**config.mk**
```make
export PLATFORM = asap7
export DESIGN_NAME = puf_eval_controller
export DESIGN_NICKNAME = d
export VERILOG_FILES = /design/src/rtl/puf_eval_controller.sv
export SDC_FILE = /design/constraint.sdc
export NUM_CORES = 1
export LEC_CHECK = 0
export BUFFER_PORTS_ARGS = -buffer_cell BUFx2_ASAP7_75t_R
export CAP_MARGIN = 20
export CORE_ASPECT_RATIO = 0.8
export CORE_MARGIN = 2
export CORE_UTILIZATION = 40
export CORNER = TC
export DETAILED_ROUTE_END_ITERATION = 6
export GPL_TIMING_DRIVEN = 0
export PLACE_DENSITY_LB_ADDON = 0.12
export SLEW_MARGIN = 20
export SYNTH_ARGS = -nofsm -noshare
export SYNTH_HDL_FRONTEND = slang
export SYNTH_SLANG_ARGS = --single-unit
```
**constraint.sdc**
```tcl
# times in ps, capacitances in fF
create_clock -name clk_clk -period 470 [get_ports clk_clk]
set_input_delay 47 -clock clk_clk [delete_from_list [all_inputs] [get_ports clk_clk]]
set_output_delay 47 -clock clk_clk [all_outputs]
set_load 5 [all_outputs]
```
**src/rtl/puf_eval_controller.sv**
```systemverilog
// puf_eval_controller
//   Fabric-side sequencer for one PUF evaluation run. A debounced start key press launches
//   NUM_CHAL challenges derived from the DIP-switch seed. Each challenge waits for the PUF's
//   done strobe, with a timeout. The response bits are collected and shown on the LEDs.
//
// Ports
//   clk_clk        in   system clock
//   reset_reset_n  in   asynchronous active-low reset
//   key_n[3:0]     in   raw push buttons, active low; [0]=start, [1]=abort, [3:2] unused
//   dipsw[3:0]     in   challenge seed
//   puf_start      out  one-cycle strobe to evaluate puf_challenge
//   puf_challenge  out  challenge, held from issue through the end of the wait
//   puf_done       in   one-cycle strobe from the PUF core, response valid
//   puf_resp       in   response bit, used only with puf_done while waiting
//   busy           out  run in progress
//   resp_valid     out  run finished, response holds the result
//   response       out  collected bits, bit i = response to challenge i
//   led[7:0]       out  status display
//   stm_hwevents   out  trace pulses: [0] start, [1] puf_start, [2] done, [3] timeout, [4] abort
module puf_eval_controller #(
  parameter int unsigned CW         = 8,
  parameter int unsigned NUM_CHAL   = 8,
  parameter int unsigned DEB_CYCLES = 16,
  parameter int unsigned TIMEOUT    = 1024
) (
  input  logic                clk_clk,
  input  logic                reset_reset_n,
  input  logic [3:0]          key_n,
  input  logic [3:0]          dipsw,
  output logic                puf_start,
  output logic [CW-1:0]       puf_challenge,
  input  logic                puf_done,
  input  logic                puf_resp,
  output logic                busy,
  output logic                resp_valid,
  output logic [NUM_CHAL-1:0] response,
  output logic [7:0]          led,
  output logic [27:0]         stm_hwevents
);

  localparam int unsigned DebW = (DEB_CYCLES > 1) ? $clog2(DEB_CYCLES) : 1;
  localparam int unsigned TmrW = (TIMEOUT > 1) ? $clog2(TIMEOUT) : 1;
  localparam logic [DebW-1:0] DebCntMax = DebW'(DEB_CYCLES - 1);
  localparam logic [TmrW-1:0] TmrMax    = TmrW'(TIMEOUT - 1);
  localparam logic [2:0]      IdxLast   = 3'(NUM_CHAL - 1);

  typedef enum logic [2:0] {StIdle, StIssue, StWait, StNext, StDone} state_t;

  // Debouncers for start (0) and abort (1)
  logic [1:0]      r_sync1, r_sync2, r_lvl, r_press;
  logic [DebW-1:0] r_cnt [2];

  always_ff @(posedge clk_clk or negedge reset_reset_n) begin
    if (!reset_reset_n) begin
      r_sync1  <= 2'b11;
      r_sync2  <= 2'b11;
      r_lvl    <= 2'b11;
      r_press  <= 2'b00;
      r_cnt[0] <= '0;
      r_cnt[1] <= '0;
    end else begin
      r_sync1 <= key_n[1:0];
      r_sync2 <= r_sync1;
      for (int k = 0; k < 2; k++) begin
        r_press[k] <= 1'b0;
        if (r_sync2[k] == r_lvl[k]) begin
          r_cnt[k] <= '0;
        end else if (r_cnt[k] == DebCntMax) begin
          // DEB_CYCLES consecutive samples at the new level: accept it
          r_cnt[k]   <= '0;
          r_lvl[k]   <= r_sync2[k];
          r_press[k] <= ~r_sync2[k];
        end else begin
          r_cnt[k] <= r_cnt[k] + 1'b1;
        end
      end
    end
  end

  logic w_start_ev, w_abort_ev;
  assign w_start_ev = r_press[0];
  assign w_abort_ev = r_press[1];

  logic w_unused_keys;
  assign w_unused_keys = ^key_n[3:2];

  // Sequencer
  state_t              r_state;
  logic [2:0]          r_idx;
  logic [TmrW-1:0]     r_timer;
  logic                r_tflag;
  logic [CW-1:0]       r_base, r_chal;
  logic [NUM_CHAL-1:0] r_resp;
  logic                r_start, r_busy, r_valid;
  logic [7:0]          r_led;
  logic [4:0]          r_stm;

  logic [CW-1:0] w_base;
  logic [2:0]    w_idx_inc;
  logic [7:0]    w_resp_led;

  assign w_base    = CW'(dipsw) << (CW - 4);
  assign w_idx_inc = r_idx + 3'd1;

  always_comb begin
    w_resp_led = '0;
    w_resp_led[NUM_CHAL-1:0] = r_resp;
  end

  always_ff @(posedge clk_clk or negedge reset_reset_n) begin
    if (!reset_reset_n) begin
      r_state <= StIdle;
      r_idx   <= '0;
      r_timer <= '0;
      r_tflag <= 1'b0;
      r_base  <= '0;
      r_chal  <= '0;
      r_resp  <= '0;
      r_start <= 1'b0;
      r_busy  <= 1'b0;
      r_valid <= 1'b0;
      r_led   <= '0;
      r_stm   <= '0;
    end else begin
      r_start <= 1'b0;
      r_stm   <= '0;
      if (r_busy && w_abort_ev) begin
        // Abort outranks everything, including a same-cycle start or timeout
        r_state  <= StIdle;
        r_idx    <= '0;
        r_resp   <= '0;
        r_tflag  <= 1'b0;
        r_busy   <= 1'b0;
        r_led    <= 8'h00;
        r_stm[4] <= 1'b1;
      end else begin
        case (r_state)
          StIdle, StDone: begin
            if (w_start_ev) begin
              r_state    <= StIssue;
              r_base     <= w_base;
              r_chal     <= w_base;
              r_idx      <= '0;
              r_resp     <= '0;
              r_tflag    <= 1'b0;
              r_start    <= 1'b1;
              r_busy     <= 1'b1;
              r_valid    <= 1'b0;
              r_led      <= 8'h80;
              r_stm[1:0] <= 2'b11;
            end
          end
          StIssue: begin
            r_state <= StWait;
            r_timer <= '0;
          end
          StWait: begin
            if (puf_done) begin
              r_resp[r_idx] <= puf_resp;
              r_state       <= StNext;
            end else if (r_timer == TmrMax) begin
              r_resp[r_idx] <= 1'b0;
              r_tflag       <= 1'b1;
              r_led[6]      <= 1'b1;
              r_stm[3]      <= 1'b1;
              r_state       <= StNext;
            end else begin
              r_timer <= r_timer + 1'b1;
            end
          end
          StNext: begin
            if (r_idx == IdxLast) begin
              r_state  <= StDone;
              r_busy   <= 1'b0;
              r_valid  <= 1'b1;
              r_led    <= w_resp_led;
              r_stm[2] <= 1'b1;
            end else begin
              r_state  <= StIssue;
              r_idx    <= w_idx_inc;
              r_chal   <= r_base + CW'(w_idx_inc);
              r_start  <= 1'b1;
              r_led    <= {1'b1, r_tflag, 3'b000, w_idx_inc};
              r_stm[1] <= 1'b1;
            end
          end
          default: r_state <= StIdle;
        endcase
      end
    end
  end

  assign puf_start     = r_start;
  assign puf_challenge = r_chal;
  assign busy          = r_busy;
  assign resp_valid    = r_valid;
  assign response      = r_resp;
  assign led           = r_led;
  assign stm_hwevents  = {23'd0, r_stm};

endmodule

```
==> results of run 1 <==
routing by layer:
metal  part of all wire  global-route usage  vias up
M3                 0.46             0.09735      189
M6                    0                   0        0
M1                    -                   -     1370
M4                0.088             0.02205       40
M7                    0                   0        -
M5                0.028             0.01398        0
M2                 0.42              0.1223     1952
final timing paths:
check                           slack [ps]  cells after the start                      to                   start
max in group asynchronous              344                      1    r_sync1[0]$_DFF_PN1_           reset_reset_n
worst min register to register          47                      1    r_sync2[1]$_DFF_PN1_    r_sync1[1]$_DFF_PN1_
worst min-delay path                     5                      1      r_stm[4]$_DFF_PN0_           reset_reset_n
worst max register to register         174                      5  r_timer[4]$_DFFE_PN0P_  r_state[2]$_DFFE_PN0P_
worst max-delay path                   174                      5  r_timer[4]$_DFFE_PN0P_  r_state[2]$_DFFE_PN0P_
min in group clk_clk                     7                      2   r_base[6]$_DFFE_PN0P_                dipsw[2]
cell usage after synthesis (all sizes together):
| cell type | count |
|---|---|
| OAI21 | 25 |
| XOR2 | 5 |
| AO21 | 28 |
| TIELO | 1 |
| AO32 | 5 |
| BUF | 38 |
| OA21 | 16 |
| OA211 | 4 |
| OR4 | 4 |
| AND5 | 1 |
| TIEHI | 1 |
| INV | 58 |
| AO221 | 1 |
| NOR3 | 3 |
| OR5 | 3 |
| OR2 | 13 |
| OR3 | 15 |
| DFFASRHQN | 67 |
| AOI21 | 10 |
| AOI22 | 1 |
| AND2 | 8 |
| OAI22 | 3 |
| NOR2 | 10 |
| AND3 | 17 |
| AND4 | 2 |
| OA31 | 3 |
| NAND2 | 19 |
| AO222 | 1 |
placed cells by master, fill, tap and decap left out, drive strengths merged:
cell       instances
OR3               15
AND5               1
OA31               3
OA211              4
TIELO             24
OA21              16
OAI22              3
AO221              1
AOI22              1
AO222              1
DFFASRHQN         67
NAND2             19
NOR3               3
TIEHI             67
NOR2              10
BUF               95
XOR2               5
AND3              17
OR4                4
INV               61
AOI21             10
OAI21             25
OR5                3
AND2               8
AND4               2
OR2               13
AO21              28
AO32               5
final cells by class:
cell class              count  share of cell area
plain buffers              38             0.04625
well taps                  74             0.03439
clock inverters             3            0.003486
tie cells                  91             0.06344
flip-flops and latches     67              0.4048
clock buffers              13             0.02510
multi-input cells         197              0.3270
inverters                  58             0.04416
repair buffers             44             0.05136
stage by stage:
stage	cells	utilization	power (mW)	setup slack (ps)	instance area (um^2)
after CTS	585	0.4970	0.7144	177.9	62.74
after global routing	585	0.4970	0.7390	167.1	62.74
after global placement	565	0.4804	0.5875	178.0	60.64
after detailed placement	565	0.4805	0.5906	174.8	60.65
after floorplan	451	-	0.5238	204.2	55.56
final	585	0.4970	0.7100	173.6	62.74
cell families (layout without fill, tap and decap cells):
logic type	Yosys count	after routing
compound gates	97	97
buf+inv	96	156
other cells	2	91
simple gates	95	95
flops	67	67
xor+xnor	5	5
sequential cells by signal, summed over array words and instances (netlist names):
signal,cells
r_timer,10
busy,1
r_state,3
r_press,2
response,8
r_stm,5
puf_challenge,7
r_sync2,2
r_lvl,2
led,8
r_idx,3
r_cnt,8
r_base,4
r_sync1,2
r_tflag,1
resp_valid,1
critical path, stage by stage, from the launching register on:
cell and delay (ps):
DFFASRHQNx1_ASAP7_75t_R 83, INVx1_ASAP7_75t_R 39, OR3x1_ASAP7_75t_R 53, OAI21x1_ASAP7_75t_R 50, AO21x1_ASAP7_75t_R 28, AO32x1_ASAP7_75t_R 24
report_power, final:
part | switching (mW) | leakage, nW | total, mW | internal, mW
Combinational | 0.234 | 31.2 | 0.388 | 0.153
Clock | 0.0600 | 2.23 | 0.124 | 0.0637
Sequential | 0.0257 | 10.4 | 0.199 | 0.173
Total | 0.320 | 43.8 | 0.710 | 0.390
==> results summary, run 1 <==
The setup TNS after final layout came out at 0 ps. Sorting the synthesized cells by area gives the leading types as DFFASRHQNx1_ASAP7_75t_R, OAI21x1_ASAP7_75t_R, AO21x1_ASAP7_75t_R. The type of the tightest min-delay check is in2async.

The clock passes through at most 2 buffers. The filler cell count is 676. Data on the critical path arrives at its endpoint at 341 ps. The relative area change from synthesis to final layout is 21.42%. The number of storage elements in the synthesis netlist is 67. In this run the post-CTS setup repair buffer count came out at 0. Across the routed clock network, the largest skew measured is 3.949 ps. The final-report hold violation count came out at 0. The power density of the placed cells came out at 11320 mW/mm^2.

The worst setup path is launched from a flop. The count of instances resized after the clock tree is built is 0. The violation count after the first detailed-routing iteration is 65.

The first-pass GRT wire length came out at 1606 um. The area of the core region is 126.2 um^2. The xor and xnor fraction of the mapped netlist area came out at 0.01552. The routed length per instance is 1.704 um. The synthesized netlist cell count is 362.

The run finished with clean final reports. The adder-cell area share of the yosys netlist came out at 0. The part of the Yosys area used for sequential elements came out at 0.4915. In the final routing, the length of wire on M2 measures 419 um.

In this run the tightest slew margin relative to its limit is 0.2363. The overall die width is 16.71 um. Setup repair after global routing left no endpoint under its margin. The all-layer global routing usage is 0.05225. The compound-gate portion of the synthesized area came out at 0.2085. The area occupied by multi-input gates came out at 20.51 um^2. In the finished design, the share of the clock period the worst path needs comes to 0.6307. The worst setup path is captured at a flop. The count of standard-cell rows is 37.

A synthesized cell averages 0.1427 um^2. TritonCTS built the clock tree. DFFASRHQNx1_ASAP7_75t_R takes more of the synthesized area than any other cell. The initial utilization of the core area, before any placement, comes to 0.4093. The post-layout minimum cycle time came out at 296.4 ps. The area share of and/or/nand/nor cells after synthesis is 0.1730. Summed over all cells, the static leakage comes to 43.85 nW. The remaining number of nets flagged by the antenna check after routing is 0. For the worst setup path, the data required time is 515 ps. The total length of routed wires came out at 997 um.

Counting distinct cell types in the post-synthesis netlist gives 37. The peak ir drop on the vdd network is 2.565 mV. The number of buffers inserted by hold repair at cts came out at 4. The count of buffers inserted at the top-level ports is 40. The share of synthesized area in the top cell type comes to 0.4915. After synthesis, the largest family of logic cells by area is compound AO/OA/AOI/OAI gates.

The number of nets in the layout came out at 518. Of the cells placed in the final design, the portion with a size suffix greater than 1 is 0.3014. Final hold analysis gives a worst-case slack of 5.281 ps. Max-cap violations in this run came to 0. The post-synthesis cell area is 51.67 um^2. The routed length on M3 came out at 461 um.

At the later pin of the worst-skew pair, clock insertion delay measures 62 ps. The achievable frequency came out at 3374 MHz. Setup violations remaining at the end of the flow were counted as 0.

The M4 layer wire length in the routed design came out at 88 um. The floorplan step defined a die boundary enclosing 236.7 um^2. The clock slew at the register clock pins of the worst setup and hold paths is 22 ps. The number of pins exceeding their max-slew limit in the final report was 0. The number of buffers created by CTS is 9. The pin count of the biggest net entering global routing came out at 68. Of all nets on the critical path, the largest fanout is 9. The number of vias after detailed routing is 3551. The final weighted congestion in routability-driven placement came out at 0.5568.

The post-detailed-route via-to-cell ratio came out at 6.070. The first detailed-routing pass ran for 3 iterations. The I/O pin count came out at 67. In this run the clock root is driven by a BUFx4_ASAP7_75t_R.

The die height came out at 14.17 um. The total clock sinks came out at 67. The via count of the first global-routing pass came out at 3135.

The count of H-tree levels built during CTS is 3. The global route total overflow is 0. The DRC violations left is 0.

The placed wire-length estimate is 751 um. The slew at the pin with the worst max-slew slack came out at 244.4 ps. The register cell area after layout came out at 25.40 um^2. The total of warnings raised by yosys came out at 1. The final antenna diode count is 0. The critical path is of the reg2reg type.
Power figures use the tool's default switching activity.
==> inputs of run 2 (changes only) <==
- clock period: 470 -> 240 ps (I/O delays scaled with it)
==> run 2 against run 1 <==
Compared with the run above: highest routed layer unchanged; final cell count grew 10%; fmax grew 9.2%; core utilization grew 5.8 points; the flow now finishes with violations (setup timing); critical endpoint is now puf_challenge[4]$_DFFE_PN0P_.
==> results summary, run 2 (synthesis gave the netlist of run 1 again) <==
The peak ir drop on the vdd network is 5.930 mV. The routed layout has 3804 vias. The global route total overflow is 0. The relative area change from synthesis to final layout is 35.69%. The first-pass GRT wire length came out at 1684 um. The power density of the placed cells came out at 22820 mW/mm^2. The cell-internal power is 937.0 uW.

The final reports fail on setup timing. The library cells used most frequently in the layout, excluding fill and tap cells, are BUFx2_ASAP7_75t_R, DFFASRHQNx1_ASAP7_75t_R, TIEHIx1_ASAP7_75t_R. The area of the die came out at 236.7 um^2. The switching part of the total is 0.4143.

The register with the most flip-flops in the layout has 10 of them. The total clock sinks came out at 67. The max-cap check violation count came out at 0. The final-report hold violation count came to 0. The final antenna diode count came out at 0. The number of buffers created by CTS is 9.

The count of standard-cell rows is 37. The sequential cell fraction of total power is 0.242. The clock slew at the register clock pins of the worst setup and hold paths came out at 21 ps. The achievable frequency came out at 3685 MHz.

The clock latency at the later pin of the worst-skew pair came out at 61 ps. The register containing the most flip-flops in the final layout is r_timer. Summed over all nets, the switching power comes to 662.8 uW. The number of pins exceeding their max-slew limit in the final report came out at 0. The die height came out at 14.17 um. The area of the core region is 126.2 um^2. The remaining number of nets flagged by the antenna check after routing came out at 0. The longest clock path from root to sink contains 2 buffers. The share of cells above drive strength 1 is 0.3947. The total length of routed wires is 1053 um. The placed wire-length estimate came out at 739.1 um. Measured along the x axis, the die boundary spans 16.71 um. The utilization after layout is 0.5554. The final-report setup violation count is 39. The routed length per instance is 1.635 um.

Dividing the detail-routed via count by the number of cells gives 5.907. On the final layout, the worst clock skew is 3.596 ps. The signal arrival time at the worst endpoint is 327 ps.

The count of buffers inserted at the top-level ports is 40. The setup path with the least slack is of type reg2reg. The setup slack of the worst register-to-register path came out at -31 ps. The standby leakage power is 57.25 nW. The filler cell count came out at 697.

The pin count of the biggest net entering global routing came out at 68. Setup repair after global routing could not meet its margin everywhere. The run finished, with violations left. The root buffer cell chosen for the clock tree is BUFx4_ASAP7_75t_R.

The post-route total power is 1.600 mW. The all-layer global routing usage is 0.05462. The count of TritonRoute iterations in the first routing pass came out at 4. CTS built an H-tree with a depth of 3. The tightest min-delay check is of the in2reg type.

The relative slew slack is 0.7871. STA classifies the critical path startpoint as a flop. The post-layout minimum cycle time came out at 271.4 ps. The final layout contains 578 nets. At the end of routability-driven placement, the weighted congestion stood at 0.5361. The via count of the first global-routing pass is 3419. The share of total power dissipated in combinational logic is 0.596. The violation count after the first detailed-routing iteration is 146. Leaving out fill and tap cells, the most frequent cell in the layout is BUFx2_ASAP7_75t_R. The share of total power dissipated in the clock network is 0.162. The data required time of the critical path is 295 ps. The biggest fanout along the worst timing path came out at 5. The post-route fraction of the period consumed by the critical path came out at 1.131. The worst setup path is captured at a flop. The DRC violations left came out at 0.

At the pin with the least slew margin, the transition time is 68.13 ps. The TritonCTS clock tree is done. The final setup slack of the worst path came out at -31.39 ps. The I/O pin count is 67.

The initial standard-cell utilization of the core is 0.4093.
## run 2: cell types whose count changed in the layout (fill, tap and decap cells not counted), sizes merged
| cell | before | now |
|---|---|---|
| OAI21 | 25 | 26 |
| INV | 61 | 58 |
| BUF | 95 | 156 |
## run 2: cell type report
cell class	count	area, um^2	share of cell area
repair buffers	103	9.302	0.1327
plain buffers	38	3.412	0.04866
inverters	58	2.872	0.04096
well taps	74	2.158	0.03078
clock buffers	15	1.925	0.02745
multi-input cells	198	21.07	0.3005
tie cells	91	3.980	0.05677
flip-flops and latches	67	25.40	0.3622
## run 2: power by group through the flow
stage | clock [mW] | sequential [mW] | combinational (mW)
2_1_floorplan | 0 | 0.391 | 0.646
3_3_place_gp | 0 | 0.397 | 0.763
3_5_place_dp | 0 | 0.398 | 0.768
4_1_cts | 0.263 | 0.387 | 0.898
5_1_grt | 0.276 | 0.392 | 0.999
6_report | 0.258 | 0.388 | 0.954
## run 2: worst max-delay path, cell delays in order (launching register included)
cell and delay (ps):
DFFASRHQNx1_ASAP7_75t_R 76, OR2x6_ASAP7_75t_R 37, INVx8_ASAP7_75t_R 8, OR5x2_ASAP7_75t_R 65, AND2x4_ASAP7_75t_R 31, INVx8_ASAP7_75t_R 9, OA211x2_ASAP7_75t_R 27, AOI21x1_ASAP7_75t_R 9
## run 2: metal layers
metal | global-route usage | up-vias | wire, um | share of wire
M1 | - | 1491 | - | -
M2 | 0.1278 | 2095 | 438 | 0.42
M3 | 0.1039 | 174 | 496 | 0.47
M4 | 0.02007 | 44 | 83 | 0.079
M5 | 0.01485 | 0 | 34 | 0.032
M6 | 0 | 0 | 0 | 0
M7 | 0 | - | 0 | 0
## run 2: final timing paths
check / startpoint / depth (start not counted) / endpoint
worst max-delay path: busy$_DFFE_PN0P_ / 7 / puf_challenge[4]$_DFFE_PN0P_
worst min-delay path: key_n[0] / 4 / r_sync1[0]$_DFF_PN1_
worst max register to register: busy$_DFFE_PN0P_ / 7 / puf_challenge[4]$_DFFE_PN0P_
worst min register to register: r_sync1[1]$_DFF_PN1_ / 1 / r_sync2[1]$_DFF_PN1_
max in group asynchronous: reset_reset_n / 6 / r_sync2[1]$_DFF_PN1_
min in group asynchronous: reset_reset_n / 5 / puf_challenge[7]$_DFFE_PN0P_
## run 2: metrics by stage
step                      hold slack, ps  setup TNS, ps  worst slack (ps)  std cells  cell area, um^2
after floorplan                   -2.668         -478.2            -23.59        451            55.77
after global placement             29.58          -1149            -46.14        565            60.84
after detailed placement           29.52          -1232            -49.53        565            60.86
after CTS                        0.09688         -815.0            -30.98        621            67.07
after global routing               8.731          -1161            -40.37        644            70.12
final                              12.40         -877.3            -31.39        644            70.12
## run 2: what timing repair did
action | 4_1_cts | 5_1_grt
cloned | 2 | 0
pin swaps | 18 | 10
hold buffers | 11 | 7
setup buffers | 28 | 14
gates resized for setup | 18 | 13
endpoints found under the setup margin | 42 | 46
endpoints found under the hold margin | 19 | 39
==> inputs of run 3 (changes only) <==
- CORE_ASPECT_RATIO: 0.8 -> 0.5
- SETUP_SLACK_MARGIN: unset -> 30.0
- clock period: 240 -> 290 ps (I/O delays scaled with it)
==> run 3 against run 2 <==
Compared with the run above: the flow finishes with violations (hold timing); clock skew up 0.50 ps; setup slack better by 53 ps; flip-flop and latch count unchanged; sequential share of layout area up 2.0 points; global-route usage down 0.23 points; clock-buffer cell count down 1; critical path type unchanged; critical endpoint is now led[6]$_DFFE_PN0P_.
==> results summary, run 3 (synthesis gave the netlist of run 1 again) <==
For this design, the slowest cell found on the critical path is DFFASRHQNx1_ASAP7_75t_R. The area occupied by multi-input gates came out at 21.16 um^2. The violation count after the first detailed-routing iteration came out at 81.

The number of buffers created by CTS is 9. During placement, the flow inserted port buffers numbering 40. In this run the clock root is driven by a BUFx4_ASAP7_75t_R. TritonCTS built the clock tree. The final-report setup violation count is 0. The final weighted congestion in routability-driven placement came out at 0.5596. The maximum clock path buffer count came out at 2. The clock slew at the register clock pins of the worst setup and hold paths is 22 ps.

The post-route cell area came out at 66.43 um^2. The post-route fraction of the period consumed by the critical path is 0.9242. The slew at the pin with the worst max-slew slack is 217.3 ps.

The all-layer global routing usage is 0.05236. The count of TritonRoute iterations in the first routing pass is 4. The H-tree was split into 3 levels. The critical path's largest stage delay came out at 83 ps. The remaining number of nets flagged by the antenna check after routing came out at 0. The DRC violations left came out at 0. Summed over all nets, the half-perimeter wirelength after detailed placement is 736.8 um. The data required time of the critical path came out at 335 ps. The final reports fail on hold timing. In this run the count of I/O pins placed on the die edge is 67. The leading cell type in the layout, fill and taps excluded is BUFx2_ASAP7_75t_R. The post-detailed-route via-to-cell ratio came out at 6.071. After detailed routing, the average wire length per cell comes to 1.678 um.

The relative slew slack is 0.3211. The total clock sinks is 67. The library cells used most frequently in the layout, excluding fill and tap cells, are BUFx2_ASAP7_75t_R, DFFASRHQNx1_ASAP7_75t_R, TIEHIx1_ASAP7_75t_R. The clock latency at the later pin of the worst-skew pair is 62 ps. The cell area after placement came out at 60.20 um^2.

The max-cap check violation count came out at 0. The share of cells above drive strength 1 came out at 0.3615. Among the stages of the critical path, the cell type that occurs most often is BUFx6f_ASAP7_75t_R.

The setup TNS after final layout came out at 0 ps. The pin count of the biggest net entering global routing is 68. The number of pins exceeding their max-slew limit in the final report came out at 0. For the finished layout, the period the worst path requires is 268.0 ps.

The filler cell count is 725. The relative area change from synthesis to final layout came out at 28.55%. 0 antenna diodes ended up in the layout. The critical path goes through BUFx6f, OR3x1, BUFx6f, AO222x2, AOI21x1, AO21x1. The area of the core region is 125.2 um^2. The die height came out at 12.04 um.

The signal arrival time at the worst endpoint is 313 ps. STA classifies the critical path endpoint as a flop. The standby leakage power came out at 51.21 nW. The flip-flop count of the largest register, all copies and words added is 10. The initialized floorplan defines 29 standard-cell rows. The number of nets in the layout is 552. The final-report hold violation count came to 3.

The global route total overflow came out at 0. The via count of the first global-routing pass came to 3378. The register containing the most flip-flops in the final layout is r_timer.

The area of the die came out at 241.6 um^2. On the final layout, the worst clock skew is 4.095 ps. The worst hold path belongs to the class in2async. At the end of the flow the core is filled with cells to 0.5308.

In this run the worst path has a maximum fanout of 10. The peak ir drop on the vdd network is 7.826 mV. Derived from the worst setup path, the maximum achievable clock frequency is 3731 MHz. Setup repair after global routing could not meet its margin everywhere. STA classifies the critical path startpoint as a flop.

The tightest hold margin is -1.597 ps. The first global-routing pass estimated 1696 um of wire. Excluding fillers, the count of instances in the completed layout stands at 603. The routed layout has 3661 vias. The register cell area after layout is 25.40 um^2. The total length of routed wires came out at 1012 um. For this configuration, the core starts out at a cell density of 0.4129. Power spread over the standard cell area amounts to 18910 mW/mm^2. In this run the horizontal extent of the chip is 20.07 um. The flow ran to the end, but the final reports show violations. The critical path in this run is classified as reg2reg. Counting tap cells, the placed design contains a total of 549 instances.
## run 3: changes by cell type in the layout (fill, tap and decap cells not counted), sizes merged
cell  previous run  this run
INV             58        60
BUF            156       129
## run 3: critical path, delay by kind of cell (launching register included)
kind | cells | cell delay [ps]
simple gates | 1 | 32
flops | 1 | 83
buf+inv | 2 | 55
compound gates | 3 | 78
## run 3: repair_timing
item,CTS,global route
setup buffers,20,6
gates cloned,2,0
hold buffers,10,0
hold endpoints to repair,6,0
pin swaps,15,13
endpoints found under the setup margin,37,31
resized for setup,15,9
## run 3: metrics by stage
| stage | setup WS, ps | power [mW] |
|---|---|---|
| 6_report | 21.99 | 1.256 |
| 5_1_grt | 17.31 | 1.309 |
| 4_1_cts | 23.40 | 1.244 |
| 3_5_place_dp | -3.967 | 0.9573 |
| 3_3_place_gp | -2.628 | 0.9558 |
| 2_1_floorplan | 24.44 | 0.8495 |
## run 3: layout make-up
cell class,instances,share of cell area
Buffer,38,0.04873
Clock buffer,14,0.02831
Clock inverter,2,0.002195
Inverter,58,0.04214
Multi-Input combinational cell,198,0.3185
Sequential cell,67,0.3824
Tap cell,58,0.02546
Tie cell,91,0.05992
Timing Repair Buffer,77,0.09241
## run 3: power breakdown
group | switching, mW | internal, mW
Combinational | 0.406 | 0.311
Sequential | 0.0381 | 0.281
Clock | 0.0963 | 0.124
Total | 0.540 | 0.716
## run 3: layer usage
metal,wire (um),global-route usage,up-vias,share of wire
M1,-,-,1440,-
M2,450,0.1292,2023,0.44
M3,448,0.09109,163,0.44
M4,84,0.02160,35,0.083
M5,29,0.01491,0,0.029
M6,0,0,0,0
M7,0,0,-,0
## run 3: worst paths after layout
| check | start | to | slack, ps | cells past startpoint |
|---|---|---|---|---|
| max reg2reg | r_state[1]$_DFFE_PN0P_ | led[6]$_DFFE_PN0P_ | 22 | 6 |
| min reg2reg | r_sync1[1]$_DFF_PN1_ | r_sync2[1]$_DFF_PN1_ | 47 | 1 |
| min | reset_reset_n | led[4]$_DFFE_PN0P_ | -2 | 1 |
| min in group clk_clk | dipsw[0] | r_base[4]$_DFFE_PN0P_ | 5 | 3 |
| max | r_state[1]$_DFFE_PN0P_ | led[6]$_DFFE_PN0P_ | 22 | 6 |
| max in group asynchronous | reset_reset_n | r_sync2[0]$_DFF_PN1_ | 186 | 1 |
